<file path="src/rtl/stencil_out_collector.sv">
// Collects ST-lane stencil result beats into full rows using a two-bank ping-pong
// buffer, then drains each finished row one word per cycle over a valid/ready stream.
module stencil_out_collector #(
    parameter int BW      = 32,
    parameter int ST      = 3,
    parameter int COLUMNS = 6,
    parameter int ROWS    = 6,
    localparam int TILES  = (COLUMNS + ST - 1) / ST,
    localparam int RW     = (ROWS > 1) ? $clog2(ROWS) : 1
) (
    input  logic             clock,
    input  logic             reset,
    input  logic             io_collector_valid_in,
    input  logic [BW*ST-1:0] io_collector_data_in,
    output logic             io_collector_ready_out,
    output logic             io_out_valid,
    input  logic             io_out_ready,
    output logic [BW-1:0]    io_out_data,
    output logic             io_out_last,
    output logic [RW-1:0]    io_out_row_idx,
    output logic             io_frame_done,
    output logic             debug_state
);
    localparam int CW = (COLUMNS > 1) ? $clog2(COLUMNS) : 1;
    localparam int GW = (TILES > 1) ? $clog2(TILES) : 1;
    localparam logic [CW-1:0] COL_LAST  = CW'(COLUMNS - 1);
    localparam logic [GW-1:0] TILE_LAST = GW'(TILES - 1);
    localparam logic [RW-1:0] ROW_LAST  = RW'(ROWS - 1);

    // Both handshakes: a transfer happens on a cycle where valid and ready are both
    // high; valid never depends on ready, and a producer holds its data until taken.
    typedef enum logic {IDLE, SEND} state_t;

    state_t          state;
    logic [BW-1:0]   bank [2][COLUMNS];
    logic [1:0]      full, full_set, full_clr;
    logic            wr_bank, rd_bank;
    logic [GW-1:0]   wr_grp;
    logic [CW-1:0]   rd_col, rd_col_nx;
    logic [RW-1:0]   row_cnt;
    logic            accept, row_done;

    assign io_collector_ready_out = reset & ~full[wr_bank];
    assign accept    = io_collector_valid_in & io_collector_ready_out;
    assign row_done  = (state == SEND) & io_out_ready & (rd_col == COL_LAST);
    assign rd_col_nx = rd_col + 1'b1;
    assign debug_state = state;

    // Set and clear always address different banks, since a full bank is never written.
    always_comb begin
        full_set = '0;
        full_clr = '0;
        if (accept && wr_grp == TILE_LAST) full_set[wr_bank] = 1'b1;
        if (row_done)                      full_clr[rd_bank] = 1'b1;
    end

    // Lanes mapping past the last column have no storage slot and are dropped.
    always_ff @(posedge clock) begin
        if (accept) begin
            for (int b = 0; b < 2; b++) begin
                for (int c = 0; c < COLUMNS; c++) begin
                    if (wr_bank == 1'(b) && wr_grp == GW'(c / ST))
                        bank[b][c] <= io_collector_data_in[(c % ST)*BW +: BW];
                end
            end
        end
    end

    always_ff @(posedge clock) begin
        if (!reset) begin
            state          <= IDLE;
            full           <= '0;
            wr_bank        <= 1'b0;
            rd_bank        <= 1'b0;
            wr_grp         <= '0;
            rd_col         <= '0;
            row_cnt        <= '0;
            io_out_valid   <= 1'b0;
            io_out_data    <= '0;
            io_out_last    <= 1'b0;
            io_out_row_idx <= '0;
            io_frame_done  <= 1'b0;
        end else begin
            full          <= (full | full_set) & ~full_clr;
            io_frame_done <= 1'b0;

            if (accept) begin
                if (wr_grp == TILE_LAST) begin
                    wr_bank <= ~wr_bank;
                    wr_grp  <= '0;
                end else begin
                    wr_grp  <= wr_grp + 1'b1;
                end
            end

            case (state)
                IDLE: begin
                    if (full[rd_bank]) begin
                        state          <= SEND;
                        rd_col         <= '0;
                        io_out_valid   <= 1'b1;
                        io_out_data    <= bank[rd_bank][0];
                        io_out_last    <= (COL_LAST == '0);
                        io_out_row_idx <= row_cnt;
                    end
                end
                SEND: begin
                    if (io_out_ready) begin
                        if (rd_col == COL_LAST) begin
                            state        <= IDLE;
                            io_out_valid <= 1'b0;
                            io_out_data  <= '0;
                            io_out_last  <= 1'b0;
                            rd_bank      <= ~rd_bank;
                            if (row_cnt == ROW_LAST) begin
                                row_cnt       <= '0;
                                io_frame_done <= 1'b1;
                            end else begin
                                row_cnt <= row_cnt + 1'b1;
                            end
                        end else begin
                            rd_col      <= rd_col_nx;
                            io_out_data <= bank[rd_bank][rd_col_nx];
                            io_out_last <= (rd_col_nx == COL_LAST);
                        end
                    end
                end
                default: state <= IDLE;
            endcase
        end
    end
endmodule

</file>
<file path="config.mk">
export PLATFORM = asap7
export DESIGN_NAME = stencil_out_collector
export DESIGN_NICKNAME = d
export VERILOG_FILES = /design/src/rtl/stencil_out_collector.sv
export SDC_FILE = /design/constraint.sdc
export NUM_CORES = 1
export LEC_CHECK = 0
export BUFFER_PORTS_ARGS = -buffer_cell BUFx4_ASAP7_75t_R
export CORE_ASPECT_RATIO = 0.5
export CORE_MARGIN = 2.5
export CORE_UTILIZATION = 35
export CORNER = WC
export DETAILED_ROUTE_END_ITERATION = 12
export PLACE_DENSITY = 0.51
export SYNTH_ARGS = -nofsm -noshare
export SYNTH_HDL_FRONTEND = slang
export SYNTH_SLANG_ARGS = --single-unit
</file>
<file path="constraint.sdc">
# times in ps, capacitances in fF
create_clock -name clock -period 470 [get_ports clock]
set_clock_uncertainty 20 [all_clocks]
set_input_delay 94 -clock clock [delete_from_list [all_inputs] [get_ports clock]]
set_output_delay 94 -clock clock [all_outputs]
set_load 1 [all_outputs]
</file>
<file path="asap7_excerpts/config.mk">
# Excerpt of asap7/config.mk
# The design's config.mk overrides what is set with ?=.
export DONT_USE_CELLS          = *x1p*_ASAP7* *xp*_ASAP7*
export DONT_USE_CELLS          += SDF* ICG*
export PLACE_DENSITY ?= 0.60
export MIN_ROUTING_LAYER       ?= M2
export MIN_CLK_ROUTING_LAYER   ?= M4
export MAX_ROUTING_LAYER       ?= M7
</file>
<file path="asap7_excerpts/tech.lef">
# Excerpt of asap7/lef/asap7_tech_1x_201209.lef
LAYER M2
  TYPE ROUTING ;
  DIRECTION HORIZONTAL ;
  WIDTH 0.018 ;
  PITCH 0.045 0.036 ;
END M2
LAYER M3
  TYPE ROUTING ;
  DIRECTION VERTICAL ;
  PITCH 0.036 ;
  WIDTH 0.018 ;
END M3
LAYER M4
  TYPE ROUTING ;
  DIRECTION HORIZONTAL ;
  PITCH 0.048 ;
  WIDTH 0.024 ;
END M4
LAYER M5
  TYPE ROUTING ;
  DIRECTION VERTICAL ;
  PITCH 0.048 ;
  WIDTH 0.024 ;
END M5
LAYER M6
  TYPE ROUTING ;
  DIRECTION HORIZONTAL ;
  PITCH 0.064 ;
  WIDTH 0.032 ;
END M6
LAYER M7
  TYPE ROUTING ;
  DIRECTION VERTICAL ;
  PITCH 0.064 ;
  WIDTH 0.032 ;
  TYPE ROUTING ;
  DIRECTION VERTICAL ;
END M7
# Excerpt of asap7/lef/asap7sc7p5t_28_R_1x_220121a.lef
SITE asap7sc7p5t
  CLASS CORE ;
  SIZE 0.054 BY 0.270 ;
END asap7sc7p5t
</file>
<file path="asap7_excerpts/setRC.tcl">
# Excerpt of asap7/setRC.tcl
# Resistance in kohm and capacitance in fF, per um of wire. Final timing uses extracted values instead.
set_layer_rc -layer M2 -resistance 4.62311E-02 -capacitance 1.84542E-01
set_layer_rc -layer M3 -resistance 3.63251E-02 -capacitance 1.53955E-01
set_layer_rc -layer M4 -resistance 2.03083E-02 -capacitance 1.89434E-01
set_layer_rc -layer M5 -resistance 1.93005E-02 -capacitance 1.71593E-01
set_layer_rc -layer M6 -resistance 1.18619E-02 -capacitance 1.76146E-01
set_layer_rc -layer M7 -resistance 1.25311E-02 -capacitance 1.47030E-01
set_wire_rc -signal -resistance 3.23151E-02 -capacitance 1.73323E-01
set_wire_rc -clock -resistance 5.13971E-02 -capacitance 1.44549E-01
</file>
<file path="asap7_excerpts/cells.lib">
/* Excerpt of the cell library that the flow read, with its values unchanged. It holds, for a
   selection of cell families, the type with the most total area after synthesis of run 1. Some
   cells of the worst setup path after synthesis of run 1 are included. Delay tables are given for
   some arcs of that path, cut to the rows and columns near its slews and loads. Of an arc's
   conditions, only those that set its delay on the path are kept. The other tables are samples, cut
   to their first index points. Units and nominal conditions, the same in each file, are given once.
   Everything else is left out. */
/* asap7/lib/NLDM/asap7sc7p5t_AO_RVT_SS_nldm_211120.lib.gz */
library (asap7sc7p5t_AO_RVT_SS_nldm_211120) {
  delay_model : table_lookup;
  capacitive_load_unit (1,ff);
  leakage_power_unit : "1pW";
  time_unit : "1ps";
  voltage_unit : "1V";
  nom_temperature : 100;
  nom_voltage : 0.63;
  operating_conditions (PVT_0P63V_100C) {
    process : 1;
    temperature : 100;
    voltage : 0.63;
  }
  power_lut_template (power_template_7x7_x1) {
    variable_1 : input_transition_time;
    variable_2 : total_output_net_capacitance;
  }
  cell (AO21x1_ASAP7_75t_R) {
    area : 0.08748;
    leakage_power () {
      value : 1595.57;
    }
    pin (Y) {
      direction : output;
      function : "(A1 * A2) + (B)";
      internal_power () {
        related_pin : "B";
        when : "(!A1 * !A2)";
        rise_power (power_template_7x7_x1) {
          index_1 ("5, 10, 20");
          index_2 ("0.72, 1.44");
          values ( \
            "0.0825674, 0.085276", \
            "0.0801757, 0.0829891", \
            "0.0757783, 0.0782676" \
          );
        }
      }
    }
    pin (A1) {
      direction : input;
      capacitance : 0.514506;
    }
    pin (A2) {
      direction : input;
      capacitance : 0.528252;
    }
    pin (B) {
      direction : input;
      capacitance : 0.529141;
    }
  }
}
/* asap7/lib/NLDM/asap7sc7p5t_INVBUF_RVT_SS_nldm_220122.lib.gz */
library (asap7sc7p5t_INVBUF_RVT_SS_nldm_211120) {
  lu_table_template (delay_template_7x7_x1) {
    variable_1 : input_net_transition;
    variable_2 : total_output_net_capacitance;
  }
  cell (BUFx2_ASAP7_75t_R) {
    area : 0.0729;
    pin (Y) {
      direction : output;
      function : "A";
      timing () {
        related_pin : "A";
        timing_sense : positive_unate;
        timing_type : combinational;
        cell_fall (delay_template_7x7_x1) {
          index_1 ("20, 40, 80");
          index_2 ("1.44, 2.88, 5.76");
          values ( \
            "32.9584, 37.607, 45.5072", \
            "39.9892, 44.6455, 52.5143", \
            "51.0861, 56.051, 64.2226" \
          );
        }
      }
    }
    pin (A) {
      direction : input;
      capacitance : 0.5065;
    }
  }
  cell (BUFx6f_ASAP7_75t_R) {
    area : 0.1458;
    pin (Y) {
      direction : output;
      function : "A";
      timing () {
        related_pin : "A";
        timing_sense : positive_unate;
        timing_type : combinational;
        cell_fall (delay_template_7x7_x1) {
          index_1 ("10, 20, 40");
          index_2 ("2.88, 5.76");
          values ( \
            "25.3251, 28.6431", \
            "28.8082, 32.1925", \
            "35.6888, 39.0962" \
          );
        }
      }
    }
    pin (A) {
      direction : input;
      capacitance : 1.11924;
    }
  }
}
/* asap7/lib/NLDM/asap7sc7p5t_OA_RVT_SS_nldm_211120.lib.gz */
library (asap7sc7p5t_OA_RVT_SS_nldm_211120) {
  lu_table_template (delay_template_7x7_x1) {
    variable_1 : input_net_transition;
    variable_2 : total_output_net_capacitance;
  }
  cell (OA211x2_ASAP7_75t_R) {
    area : 0.11664;
    leakage_power () {
      value : 2244.72;
    }
    pin (Y) {
      direction : output;
      function : "(A1 * B * C) + (A2 * B * C)";
      timing () {
        related_pin : "B";
        timing_sense : positive_unate;
        timing_type : combinational;
        when : "(A1 * A2 * C)";
        cell_fall (delay_template_7x7_x1) {
          index_1 ("10, 20");
          index_2 ("1.44, 2.88");
          values ( \
            "54.3689, 60.5942", \
            "57.5715, 63.7942" \
          );
        }
      }
      timing () {
        related_pin : "C";
        timing_sense : positive_unate;
        timing_type : combinational;
        when : "(A1 * A2 * B)";
        cell_fall (delay_template_7x7_x1) {
          index_1 ("10, 20, 40");
          index_2 ("1.44, 2.88");
          values ( \
            "56.8892, 63.1709", \
            "60.2558, 66.5479", \
            "67.6786, 73.9354" \
          );
        }
      }
    }
    pin (A1) {
      direction : input;
      capacitance : 0.452518;
    }
    pin (A2) {
      direction : input;
      capacitance : 0.481403;
    }
    pin (B) {
      direction : input;
      capacitance : 0.364942;
    }
    pin (C) {
      direction : input;
      capacitance : 0.375156;
    }
  }
}
/* asap7/lib/NLDM/asap7sc7p5t_SEQ_RVT_SS_nldm_220123.lib */
library (asap7sc7p5t_SEQ_RVT_SS_nldm_220123) {
  lu_table_template (delay_template_7x7) {
    variable_1 : input_net_transition;
    variable_2 : total_output_net_capacitance;
  }
  power_lut_template (passive_power_template_7x1) {
    variable_1 : input_transition_time;
  }
  cell (DFFHQNx1_ASAP7_75t_R) {
    area : 0.2916;
    leakage_power () {
      value : 3148.24;
    }
    pin (QN) {
      direction : output;
      function : "IQN";
      timing () {
        related_pin : "CLK";
        timing_sense : non_unate;
        timing_type : rising_edge;
        cell_fall (delay_template_7x7) {
          index_1 ("5, 10");
          index_2 ("2.88, 5.76, 11.52");
          values ( \
            "90.3294, 109.369, 140.568", \
            "92.1511, 111.196, 142.39" \
          );
        }
      }
    }
    pin (CLK) {
      direction : input;
      capacitance : 0.446638;
      internal_power () {
        when : "(!D * !QN)";
        fall_power (passive_power_template_7x1) {
          index_1 ("5, 10, 20");
          values ( \
            "0.451302, 0.449199, 0.445102" \
          );
        }
      }
    }
    pin (D) {
      direction : input;
      capacitance : 0.524726;
    }
    ff (IQN,IQNN) {
      clocked_on : "CLK";
      next_state : "!D";
    }
  }
}
/* asap7/lib/NLDM/asap7sc7p5t_SIMPLE_RVT_SS_nldm_211120.lib.gz */
library (asap7sc7p5t_SIMPLE_RVT_SS_nldm_211120) {
  lu_table_template (delay_template_7x7_x1) {
    variable_1 : input_net_transition;
    variable_2 : total_output_net_capacitance;
  }
  cell (NOR2x1_ASAP7_75t_R) {
    area : 0.08748;
    leakage_power () {
      value : 1352.53;
    }
    pin (Y) {
      direction : output;
      function : "(!A * !B)";
    }
    pin (A) {
      direction : input;
      capacitance : 0.940205;
    }
    pin (B) {
      direction : input;
      capacitance : 0.955654;
    }
  }
  cell (OR3x1_ASAP7_75t_R) {
    area : 0.08748;
    pin (Y) {
      direction : output;
      function : "(A) + (B) + (C)";
      timing () {
        related_pin : "C";
        timing_sense : positive_unate;
        timing_type : combinational;
        cell_fall (delay_template_7x7_x1) {
          index_1 ("5, 10, 20");
          index_2 ("0.72, 1.44");
          values ( \
            "43.1336, 48.6578", \
            "44.2832, 49.8127", \
            "46.2898, 51.8108" \
          );
        }
      }
    }
    pin (A) {
      direction : input;
      capacitance : 0.549179;
    }
    pin (B) {
      direction : input;
      capacitance : 0.510903;
    }
    pin (C) {
      direction : input;
      capacitance : 0.511424;
    }
  }
  cell (OR4x1_ASAP7_75t_R) {
    area : 0.10206;
    pin (Y) {
      direction : output;
      function : "(A) + (B) + (C) + (D)";
      timing () {
        related_pin : "B";
        timing_sense : positive_unate;
        timing_type : combinational;
        cell_fall (delay_template_7x7_x1) {
          index_1 ("10, 20, 40");
          index_2 ("0.72, 1.44");
          values ( \
            "54.46, 60.7786", \
            "56.2461, 62.5703", \
            "60.2463, 66.5584" \
          );
        }
      }
    }
    pin (A) {
      direction : input;
      capacitance : 0.553988;
    }
    pin (B) {
      direction : input;
      capacitance : 0.50988;
    }
    pin (C) {
      direction : input;
      capacitance : 0.505853;
    }
    pin (D) {
      direction : input;
      capacitance : 0.524946;
    }
  }
}
</file>
# == The excerpt's cells in the synthesized netlist of run 1 ==
# synth_cells_by_type
cell,count,total_area_um2
DFFHQNx1,435,126.846
AO21x1,463,40.503
NOR2x1,387,33.855
OA211x2,112,13.064
BUFx2,114,8.311
BUFx6f,14,2.041
OR3x1,12,1.050
OR4x1,3,0.306
types not in the excerpt (23),686,62.300
all cells,2226,288.276

# == Worst setup path after synthesis of run 1, arc by arc ==
# Ideal clock, no wire load.
# synth_launch
path_kind,reg2reg
launch_clk_at_ps,0.0
# synth_arcs
cell,pins,edge_in_out,input_transition_ps,load_cap_fF,arc_delay_ps
DFFHQNx1,CLK to QN,rise to fall,0.0,5.41,105.2
BUFx2,A to Y,fall to fall,78.4,4.50,60.2
OA211x2,C to Y,fall to fall,31.6,0.51,60.5
OR3x1,C to Y,fall to fall,19.7,0.37,43.5
OA211x2,C to Y,fall to fall,15.4,0.51,54.6
OR4x1,B to Y,fall to fall,19.7,0.36,53.0
OA211x2,B to Y,fall to fall,18.6,1.12,55.7
BUFx6f,A to Y,fall to fall,22.9,0.52,27.0
# synth_path_end
t_arrival_ps,459.9
t_required_ps,442.1
slack_ps,-17.8

==> results of run 1 <==
layout make-up:
cell class | instances | area, um2 | area share [%]
repair buffers | 537 | 56.5 | 16.3
clock inverters | 5 | 0.977 | 0.282
inverters | 127 | 5.95 | 1.71
well taps | 186 | 5.42 | 1.56
clock buffers | 39 | 10.6 | 3.06
flip-flops and latches | 435 | 127 | 36.6
multi-input cells | 1469 | 141 | 40.5
what timing repair did:
item,4_1_cts,5_1_grt
resized for setup,82,91
setup buffers,8,15
hold endpoints to repair,384,72
cloned,8,15
pin swaps,3,7
setup endpoints to repair,189,323
hold buffers,149,27
cell usage in the layout (no fill, tap or decap), types with 3 or more instances in the layout:
master	netlist	layout
AO21x1	463	461
DFFHQNx1	435	434
NOR2x1	387	371
BUFx2	114	265
BUFx4	0	142
INVx1	125	123
OA211x2	112	112
AND2x2	108	106
NAND2x1	101	101
OA21x2	87	87
AOI21x1	64	64
BUFx12f	1	45
BUFx6f	14	45
AO221x1	31	31
BUFx3	50	29
OAI21x1	26	26
BUFx16f	0	21
OR2x2	20	19
AND3x1	23	18
NOR2x2	1	17
BUFx4f	16	13
OAI22x1	12	12
OR3x1	12	12
AO32x1	7	7
BUFx10	0	6
AND4x1	5	5
BUFx24	0	5
INVx3	0	4
AND3x4	0	4
OR4x1	3	3
AND2x4	1	3
BUFx8	0	3
cell usage after synthesis, types with 2 or more instances:
library cell | number | area share [%]
AO21x1 | 463 | 14
DFFHQNx1 | 435 | 44
NOR2x1 | 387 | 12
INVx1 | 125 | 1.9
BUFx2 | 114 | 2.9
OA211x2 | 112 | 4.5
AND2x2 | 108 | 3.3
NAND2x1 | 101 | 3.1
OA21x2 | 87 | 3.1
AOI21x1 | 64 | 2.6
BUFx3 | 50 | 1.5
AO221x1 | 31 | 1.6
OAI21x1 | 26 | 1.1
AND3x1 | 23 | 0.70
OR2x2 | 20 | 0.61
BUFx4f | 16 | 0.65
BUFx6f | 14 | 0.71
OAI22x1 | 12 | 0.61
OR3x1 | 12 | 0.36
AO32x1 | 7 | 0.28
AND4x1 | 5 | 0.18
OR4x1 | 3 | 0.11
INVx2 | 2 | 0.040
XNOR2x2 | 2 | 0.11
worst max-delay path by stage:
stage                         start                     end  slack [ps]  cells past startpoint
after floorplan           rd_col[1]          io_out_data[5]         -10                      7
after global placement         flop         io_out_data[23]         -26                      8
after detailed placement       flop         io_out_data[23]         -30                      8
after CTS                   wr_bank  io_collector_ready_out         -30                      4
after global routing           flop         io_out_data[19]         -46                      8
final                          flop         io_out_data[19]         -43                      8
per-stage QoR:
stage	worst slack [ps]	power [mW]	TNS, ps
after CTS	-29.9	3.01	-627
after floorplan	-9.89	2.13	-23.1
after global routing	-46.0	3.12	-1640
after detailed placement	-29.5	2.31	-712
after global placement	-26.4	2.31	-944
final	-43.0	3.03	-982
power groups by stage:
stage | sequential (mW) | combinational [mW] | clock (mW)
global route | 1.49 | 0.899 | 0.731
detailed placement | 1.50 | 0.812 | 0
CTS | 1.47 | 0.837 | 0.705
floorplan | 1.47 | 0.660 | 0
finish | 1.47 | 0.860 | 0.701
global placement | 1.50 | 0.808 | 0
sequential cells by signal, indices dropped and copies added, names as in the netlist, 2 cells and up, named ones only:
name / flops
bank: 384
io_out_data: 32
io_out_row_idx: 3
rd_col: 3
row_cnt: 3
full: 2
worst reg2reg max path, stage by stage, from the launching register on:
cell,delay (ps)
DFFHQNx3,125
BUFx10,59
BUFx6f,49
AND2x2,32
AOI21x1,41
AO221x1,56
AO21x1,24
AO221x1,36
OA211x2,39
kinds of logic after synthesis:
family | Yosys count | synth area share (%)
AOI/OAI and AO/OA | 804 | 27.9
xor gates and xnor gates | 3 | 0.167
DFF | 435 | 44.0
buffers and inverters | 322 | 7.78
and+or+nand+nor | 662 | 20.2
per-layer routing:
layer  part of all wire [%]  up-vias  global-route usage, %
M1                        -     8168                      -
M2                       46    12200                   23.9
M3                       41     1285                   14.9
M4                       10      186                   2.74
M5                      3.5        4                   2.00
M6                    0.033        0                      0
M7                        0        -                      0
==> flow_summary.json, run 1 <==
{
  "status": "finished with violations",
  "violations": "setup timing",
  "wl_m2_mm": 4.18,
  "wl_m4_um": 911,
  "fin_crit_sh_pct": 109,
  "drtPass1Iterations": 4,
  "synth_area_um2": 288,
  "wl_per_cell_um": 3.25,
  "start_util_pct": 35.6,
  "fin_util_pct": 42.9,
  "synth_area_per_cell_um2": 0.130,
  "rsz0062_at_grt": "yes",
  "cts_tree": "built",
  "fin_nets": 2694,
  "p_int_mw": 2.18,
  "dp_cells": 2532,
  "min_path_type": "input port to flop",
  "cts_sinks": 435,
  "synth_seq_cells": 435,
  "drive_above_1_share_pct": 36.0,
  "drcViolationCount": 0,
  "die_w_um": 45.6,
  "clock_latency_ps": 145,
  "nFillCells": 4054,
  "row_count": 74,
  "fmax_ghz": 1.95,
  "first_global_vias": 18000,
  "r2r_end": "io_out_data[19]",
  "setup_viol": 67,
  "yosys.cell_types.count": 31,
  "maxCapViolCount": 0,
  "crit_family": "compound AO/OA/AOI/OAI gates",
  "pwr-share-clk_pct": 23.1,
  "syn_nets": 2326,
  "dr_wl_m3_mm": 3.69,
  "ir_drop_mv": 3.22,
  "drv_slew": 0,
  "combinationalPowerShare_pct": 28.4,
  "crit_chain": "BUFx10 > BUFx6f > AND2x2 > AOI21x1 > AO221x1 > AO21x1 > AO221x1 > OA211x2",
  "cp-start-kind": "flop",
  "worst_pin_slew_ps": 222,
  "fin_ws_ps": -43.0,
  "ys_warn_count": 1,
  "cts_made_buffers": 24,
  "hold_viol_final": 0,
  "crit_required_ps": 561,
  "clockBufferDepth": 3,
  "whs_ps": 7.10,
  "reg2regPathDepth": 8,
  "fin_area_um2": 347,
  "hold-path-cell-count": 3,
  "path_buf_inv": 2,
  "cp.arrival_ps": 604,
  "slowest_stage": "DFFHQNx3",
  "switchingPower_uw": 850,
  "async_flop_share_pct": 0,
  "post_dp_cell_area_um2": 309,
  "synth_flop_cell": "DFFHQNx1",
  "die-area_mm2": 0.00115,
  "io_pins": 140,
  "avgViaCountPerCell": 7.81,
  "worstHoldEndpoint": "bank[1][157]",
  "hpwl_mm": 6.58,
  "worstPathMaxFanout": 23,
  "final_cells": 2798,
  "grt_max_degree": 53,
  "drtIter0Drc": 579,
  "vias": 21900,
  "grt.total_usage_pct": 8.85,
  "cpMostUsedCell": "AO221x1",
  "area_growth_pct": 20.4,
  "critPathCaptureType": "flop",
  "cts.htree.levels": 1,
  "clock-root-buffer": "BUFx8",
  "critPathKind": "flop to flop",
  "die_h_um": 25.3,
  "overflow": 0,
  "wirelength_mm": 9.11,
  "power_leakage_nw": 4880,
  "min_from": "io_collector_data_in[61]",
  "grt_pass1_wl_mm": 12.3,
  "antenna_cells": 0,
  "portBuffers": 139,
  "ant_nets": 0,
  "core_um2": 809,
  "ys_seq_area_share_pct": 44.0,
  "r2r_setup_slack_ps": -43,
  "power.density_mw_per_mm2": 8740,
  "slew_headroom_pct": 30.8,
  "pwr-share-seq_pct": 48.6,
  "cpPeakStageDelay_ps": 125,
  "synthCells": 2226,
  "gp_congestion": 0.599,
  "switching_share_pct": 28.0,
  "period_needed_ps": 513,
  "clk_pin_slew_ps": 27
}
No activity file was read; power rests on OpenSTA's default activity.
==> inputs of run 2 (changes only) <==
- CTS_BUF_LIST: default -> BUFx16f_ASAP7_75t_R
==> run 2 against run 1 <==
Effect of this change: the flow still finishes with violations (setup timing); die area unchanged; sequential power about the same; wire length down 2.9%; cell count down 6.3%; via count down 4.3%; sequential share of layout area up 1.9 points; global-route usage down 0.14 points.
==> flow_summary.json, run 2 (same netlist as run 1, synthesis figures left out) <==
{
  "grt_max_degree": 53,
  "largest_reg_flops": 384,
  "portBuffers": 139,
  "violations": "setup timing",
  "drtPass1Iterations": 4,
  "min_from": "io_collector_data_in[44]",
  "fin_nets": 2517,
  "crit_required_ps": 548,
  "layout_common_cells": "460 x AO21x1, 434 x DFFHQNx1, 387 x NOR2x1, 138 x BUFx4, 129 x INVx1",
  "slew_headroom_pct": 32.2,
  "drtIter0Drc": 612,
  "period_needed_ps": 503,
  "setup_viol": 120,
  "drive_above_1_share_pct": 30.5,
  "cp.arrival_ps": 581,
  "worst_pin_slew_ps": 217,
  "core_um2": 809,
  "power.density_mw_per_mm2": 8970,
  "clockBufferDepth": 3,
  "start_util_pct": 35.6,
  "row_count": 74,
  "avgViaCountPerCell": 7.98,
  "die-area_mm2": 0.00115,
  "critPathKind": "flop to flop",
  "status": "finished with violations",
  "io_pins": 140,
  "final_common_cell": "AO21x1",
  "reg2regPathDepth": 7,
  "fin_crit_sh_pct": 107,
  "first_global_vias": 17200,
  "vias": 20900,
  "ir_drop_mv": 3.60,
  "clock-root-buffer": "BUFx16f",
  "wl_per_cell_um": 3.37,
  "cts_sinks": 435,
  "maxCapViolCount": 0,
  "wirelength_mm": 8.84,
  "cts_made_buffers": 24,
  "fin_util_pct": 40.8,
  "total_power_mw": 2.96,
  "whs_ps": 8.41,
  "top_regs": "bank x384, io_out_data x32",
  "fmax_ghz": 1.99,
  "area_growth_pct": 14.4,
  "min_path_type": "input port to flop",
  "hpwl_mm": 6.58,
  "grt_pass1_wl_mm": 12.1,
  "nFillCells": 3976,
  "fin_ws_ps": -33.3,
  "gp_congestion": 0.599,
  "antenna_cells": 0,
  "die_w_um": 45.6,
  "overflow": 0,
  "cts.htree.levels": 1,
  "clk_pin_slew_ps": 28,
  "ant_nets": 0,
  "r2r_setup_slack_ps": -33,
  "r2r_end": "io_out_data[13]",
  "hold_viol_final": 0,
  "drv_slew": 0,
  "critPathCaptureType": "flop",
  "power_leakage_nw": 4570,
  "top_register": "bank",
  "die_h_um": 25.3,
  "clock_latency_ps": 114,
  "worstSetupEndpoint": "io_out_data[13]",
  "drcViolationCount": 0,
  "cp-start-kind": "flop",
  "worstPathMaxFanout": 23,
  "cts_tree": "built",
  "rsz0062_at_grt": "yes",
  "grt.total_usage_pct": 8.71
}
run 2: stage by stage:
| stage | cell area [um2] | setup slack [ps] | std cells | setup TNS, ps |
|---|---|---|---|---|
| 4_1_cts | 326 | -24.7 | 2606 | -520 |
| 5_1_grt | 330 | -41.8 | 2621 | -3006 |
| 3_3_place_gp | 309 | -26.4 | 2532 | -944 |
| 3_5_place_dp | 309 | -29.5 | 2532 | -712 |
| 2_1_floorplan | 288 | -9.89 | 2226 | -23.1 |
| 6_report | 330 | -33.3 | 2621 | -1494 |
run 2: timing repair:
action	4_1_cts	5_1_grt
cloned	7	8
resized for setup	67	52
endpoints found under the hold margin	60	0
endpoints found under the setup margin	151	283
setup buffers	5	7
hold buffers	18	0
pin swaps	2	0
run 2: layer usage:
metal / track usage (%) / wire (um) / share of wire (%) / vias up
M1: - / - / - / 7814
M2: 23.6 / 4080 / 46 / 11800
M3: 14.5 / 3520 / 40 / 1136
M4: 2.72 / 888 / 10 / 196
M5: 2.09 / 350 / 4.0 / 0
M6: 0 / 0 / 0 / 0
M7: 0 / 0 / 0 / -
run 2: worst min-delay path by stage:
stage / slack, ps / end / cells after the start
4_1_cts: 0.2 / bank[1][3] / 2
3_5_place_dp: 82 / bank[0][167] / 2
2_1_floorplan: 80 / bank[0][167] / 2
3_3_place_gp: 83 / bank[0][167] / 2
6_report: 8 / bank[0][140] / 2
5_1_grt: 2 / bank[1][5] / 2
run 2: cell type report:
class	count	area, um2	area share [%]
Timing Repair Buffer	360	41.5	12.6
Clock buffer	29	9.30	2.82
Tap cell	186	5.42	1.64
Multi-Input combinational cell	1469	139	42.3
Inverter	127	5.90	1.79
Clock inverter	15	1.47	0.446
Sequential cell	435	127	38.5
run 2: worst max-delay path: stages (launching register included):
cell,delay (ps)
DFFHQNx3,124
BUFx10,60
BUFx3,48
OA211x2,52
OA21x2,41
OR3x1,44
AO221x1,42
OA211x2,53
run 2: where the power goes:
part           total, mW  leakage (nW)  switching [mW]  internal, mW
Combinational      0.828          2990           0.337         0.488
Clock              0.661           221           0.319         0.341
Sequential          1.47          1350           0.183          1.29
==> inputs of run 3 (changes only) <==
- CORE_ASPECT_RATIO: 0.5 -> 1.5
- SKIP_LAST_GASP: default -> 1
==> run 3 against run 2 <==
Effect of this change: the flow still finishes with violations (setup timing); critical endpoint is now io_out_data[5]; final area fell by 0.34%; critical path type unchanged; non-clock buffer count down 8; largest power group unchanged; flip-flop and latch count stayed put.
==> flow_summary.json, run 3 (same netlist as run 1, synthesis figures left out) <==
{
  "cp-start-kind": "flop",
  "cpPeakStageDelay_ps": 119,
  "worst_pin_slew_ps": 180,
  "wl_m4_um": 812,
  "fmax_ghz": 2.00,
  "row_count": 129,
  "wirelength_mm": 9.00,
  "min_path_type": "input port to flop",
  "fin_crit_sh_pct": 106,
  "ir_drop_mv": 3.42,
  "vias": 20600,
  "layout_common_cells": "458 x AO21x1, 433 x DFFHQNx1, 387 x NOR2x1, 140 x BUFx4, 122 x INVx1",
  "drtIter0Drc": 527,
  "dr_wl_m3_mm": 4.55,
  "violations": "setup timing",
  "drcViolationCount": 0,
  "cts.htree.levels": 1,
  "overflow": 0,
  "ant_nets": 0,
  "cts_sinks": 435,
  "period_needed_ps": 500,
  "wl_m2_mm": 3.30,
  "cp.arrival_ps": 578,
  "drv_slew": 0,
  "setup_viol": 32,
  "avgViaCountPerCell": 7.65,
  "top_register": "bank",
  "critPathCaptureType": "flop",
  "largest_reg_flops": 384,
  "power.density_mw_per_mm2": 9020,
  "r2r_end": "io_out_data[5]",
  "clk_pin_slew_ps": 25,
  "hpwl_mm": 7.01,
  "area_growth_pct": 14.1,
  "top_regs": "bank x384, io_out_data x32",
  "final_common_cell": "AO21x1",
  "antenna_cells": 0,
  "worstPathMaxFanout": 11,
  "start_util_pct": 35.4,
  "critPathKind": "flop to flop",
  "die-area_mm2": 0.00114,
  "die_h_um": 40.1,
  "portBuffers": 139,
  "drive_above_1_share_pct": 30.8,
  "clock_latency_ps": 113,
  "crit_chain": "BUFx12f > BUFx3 > OA211x2 > OA21x2 > OA211x2 > OR4x1 > OA211x2",
  "wl_per_cell_um": 3.35,
  "r2r_setup_slack_ps": -30,
  "hold_viol_final": 0,
  "io_pins": 140,
  "worstHoldEndpoint": "bank[1][113]",
  "core_um2": 814,
  "holdBufCountCts": 0,
  "crit_required_ps": 548,
  "cpMostUsedCell": "OA211x2",
  "maxCapViolCount": 0,
  "grt_pass1_wl_mm": 12.4,
  "hold-path-cell-count": 2,
  "reg2regPathDepth": 7,
  "rsz0062_at_grt": "yes",
  "slew_headroom_pct": 43.7,
  "clock-root-buffer": "BUFx16f",
  "cts_tree": "built",
  "min_from": "io_collector_data_in[81]",
  "fin_ws_ps": -29.7,
  "post-place-ws_ps": -36.6,
  "cts_made_buffers": 25,
  "grt.total_usage_pct": 9.10,
  "gp_congestion": 0.624,
  "grt_max_degree": 41,
  "clockBufferDepth": 3,
  "slowest_stage": "DFFHQNx3",
  "first_global_vias": 17900,
  "drtPass1Iterations": 5,
  "die_w_um": 28.4,
  "power_leakage_nw": 4410,
  "status": "finished with violations",
  "fin_nets": 2512,
  "fin_util_pct": 40.4
}
## run 3: timing repair
item / 4_1_cts / 5_1_grt
cloned: 2 / 2
gates resized for setup: 34 / 29
pin swaps: 1 / 1
endpoints found under the setup margin: 269 / 164
endpoints found under the hold margin: 0 / 0
setup buffers: 8 / 7
## run 3: worst max-delay path by stage
stage | end | slack [ps] | cells past startpoint
2_1_floorplan | io_out_data[5] | -10 | 7
3_3_place_gp | io_out_data[26] | -34 | 7
3_5_place_dp | io_out_data[26] | -37 | 8
4_1_cts | io_out_data[5] | -24 | 7
5_1_grt | io_out_data[5] | -33 | 7
6_report | io_out_data[5] | -30 | 7
## run 3: worst max-delay path, delay by kind of cell, from the launching register on
kind | cells | cell delay (ps)
flops | 1 | 119
compound gates | 4 | 195
buf+inv | 2 | 90
simple gates | 1 | 56
## run 3: where the power goes
part	internal, mW	switching (mW)	total, mW
Combinational	0.490	0.330	0.823
Clock	0.333	0.322	0.655
Sequential	1.29	0.200	1.49
## run 3: routing by layer
metal | up-vias | part of all wire (%) | track usage, %
M1 | 7806 | - | -
M2 | 11500 | 37 | 19.1
M3 | 1042 | 51 | 19.6
M4 | 149 | 9.0 | 2.81
M5 | 8 | 3.4 | 2.25
M6 | 8 | 0.12 | 0.103
M7 | - | 0.23 | 0.155
## run 3: area by class of cell
cell class                      instances  area [um2]
Clock buffer                           28        8.98
Clock inverter                         17        1.78
Fill cell                            4096         486
Inverter                              127        5.89
Multi-Input combinational cell       1471         140
Sequential cell                       435         127
Tap cell                              258        7.52
Timing Repair Buffer                  352        38.1
## run 3: stage by stage
stage               TNS, ps  hold slack [ps]  power (mW)  instance area, um2  cells
CTS                    -472             1.37        2.97                 327   2679
detailed placement     -809             83.7        2.33                 313   2624
global route           -618             3.24        3.05                 329   2688
floorplan             -23.1             80.2        2.13                 288   2226
global placement       -704             83.5        2.33                 313   2624
finish                 -392             10.1        2.97                 329   2688
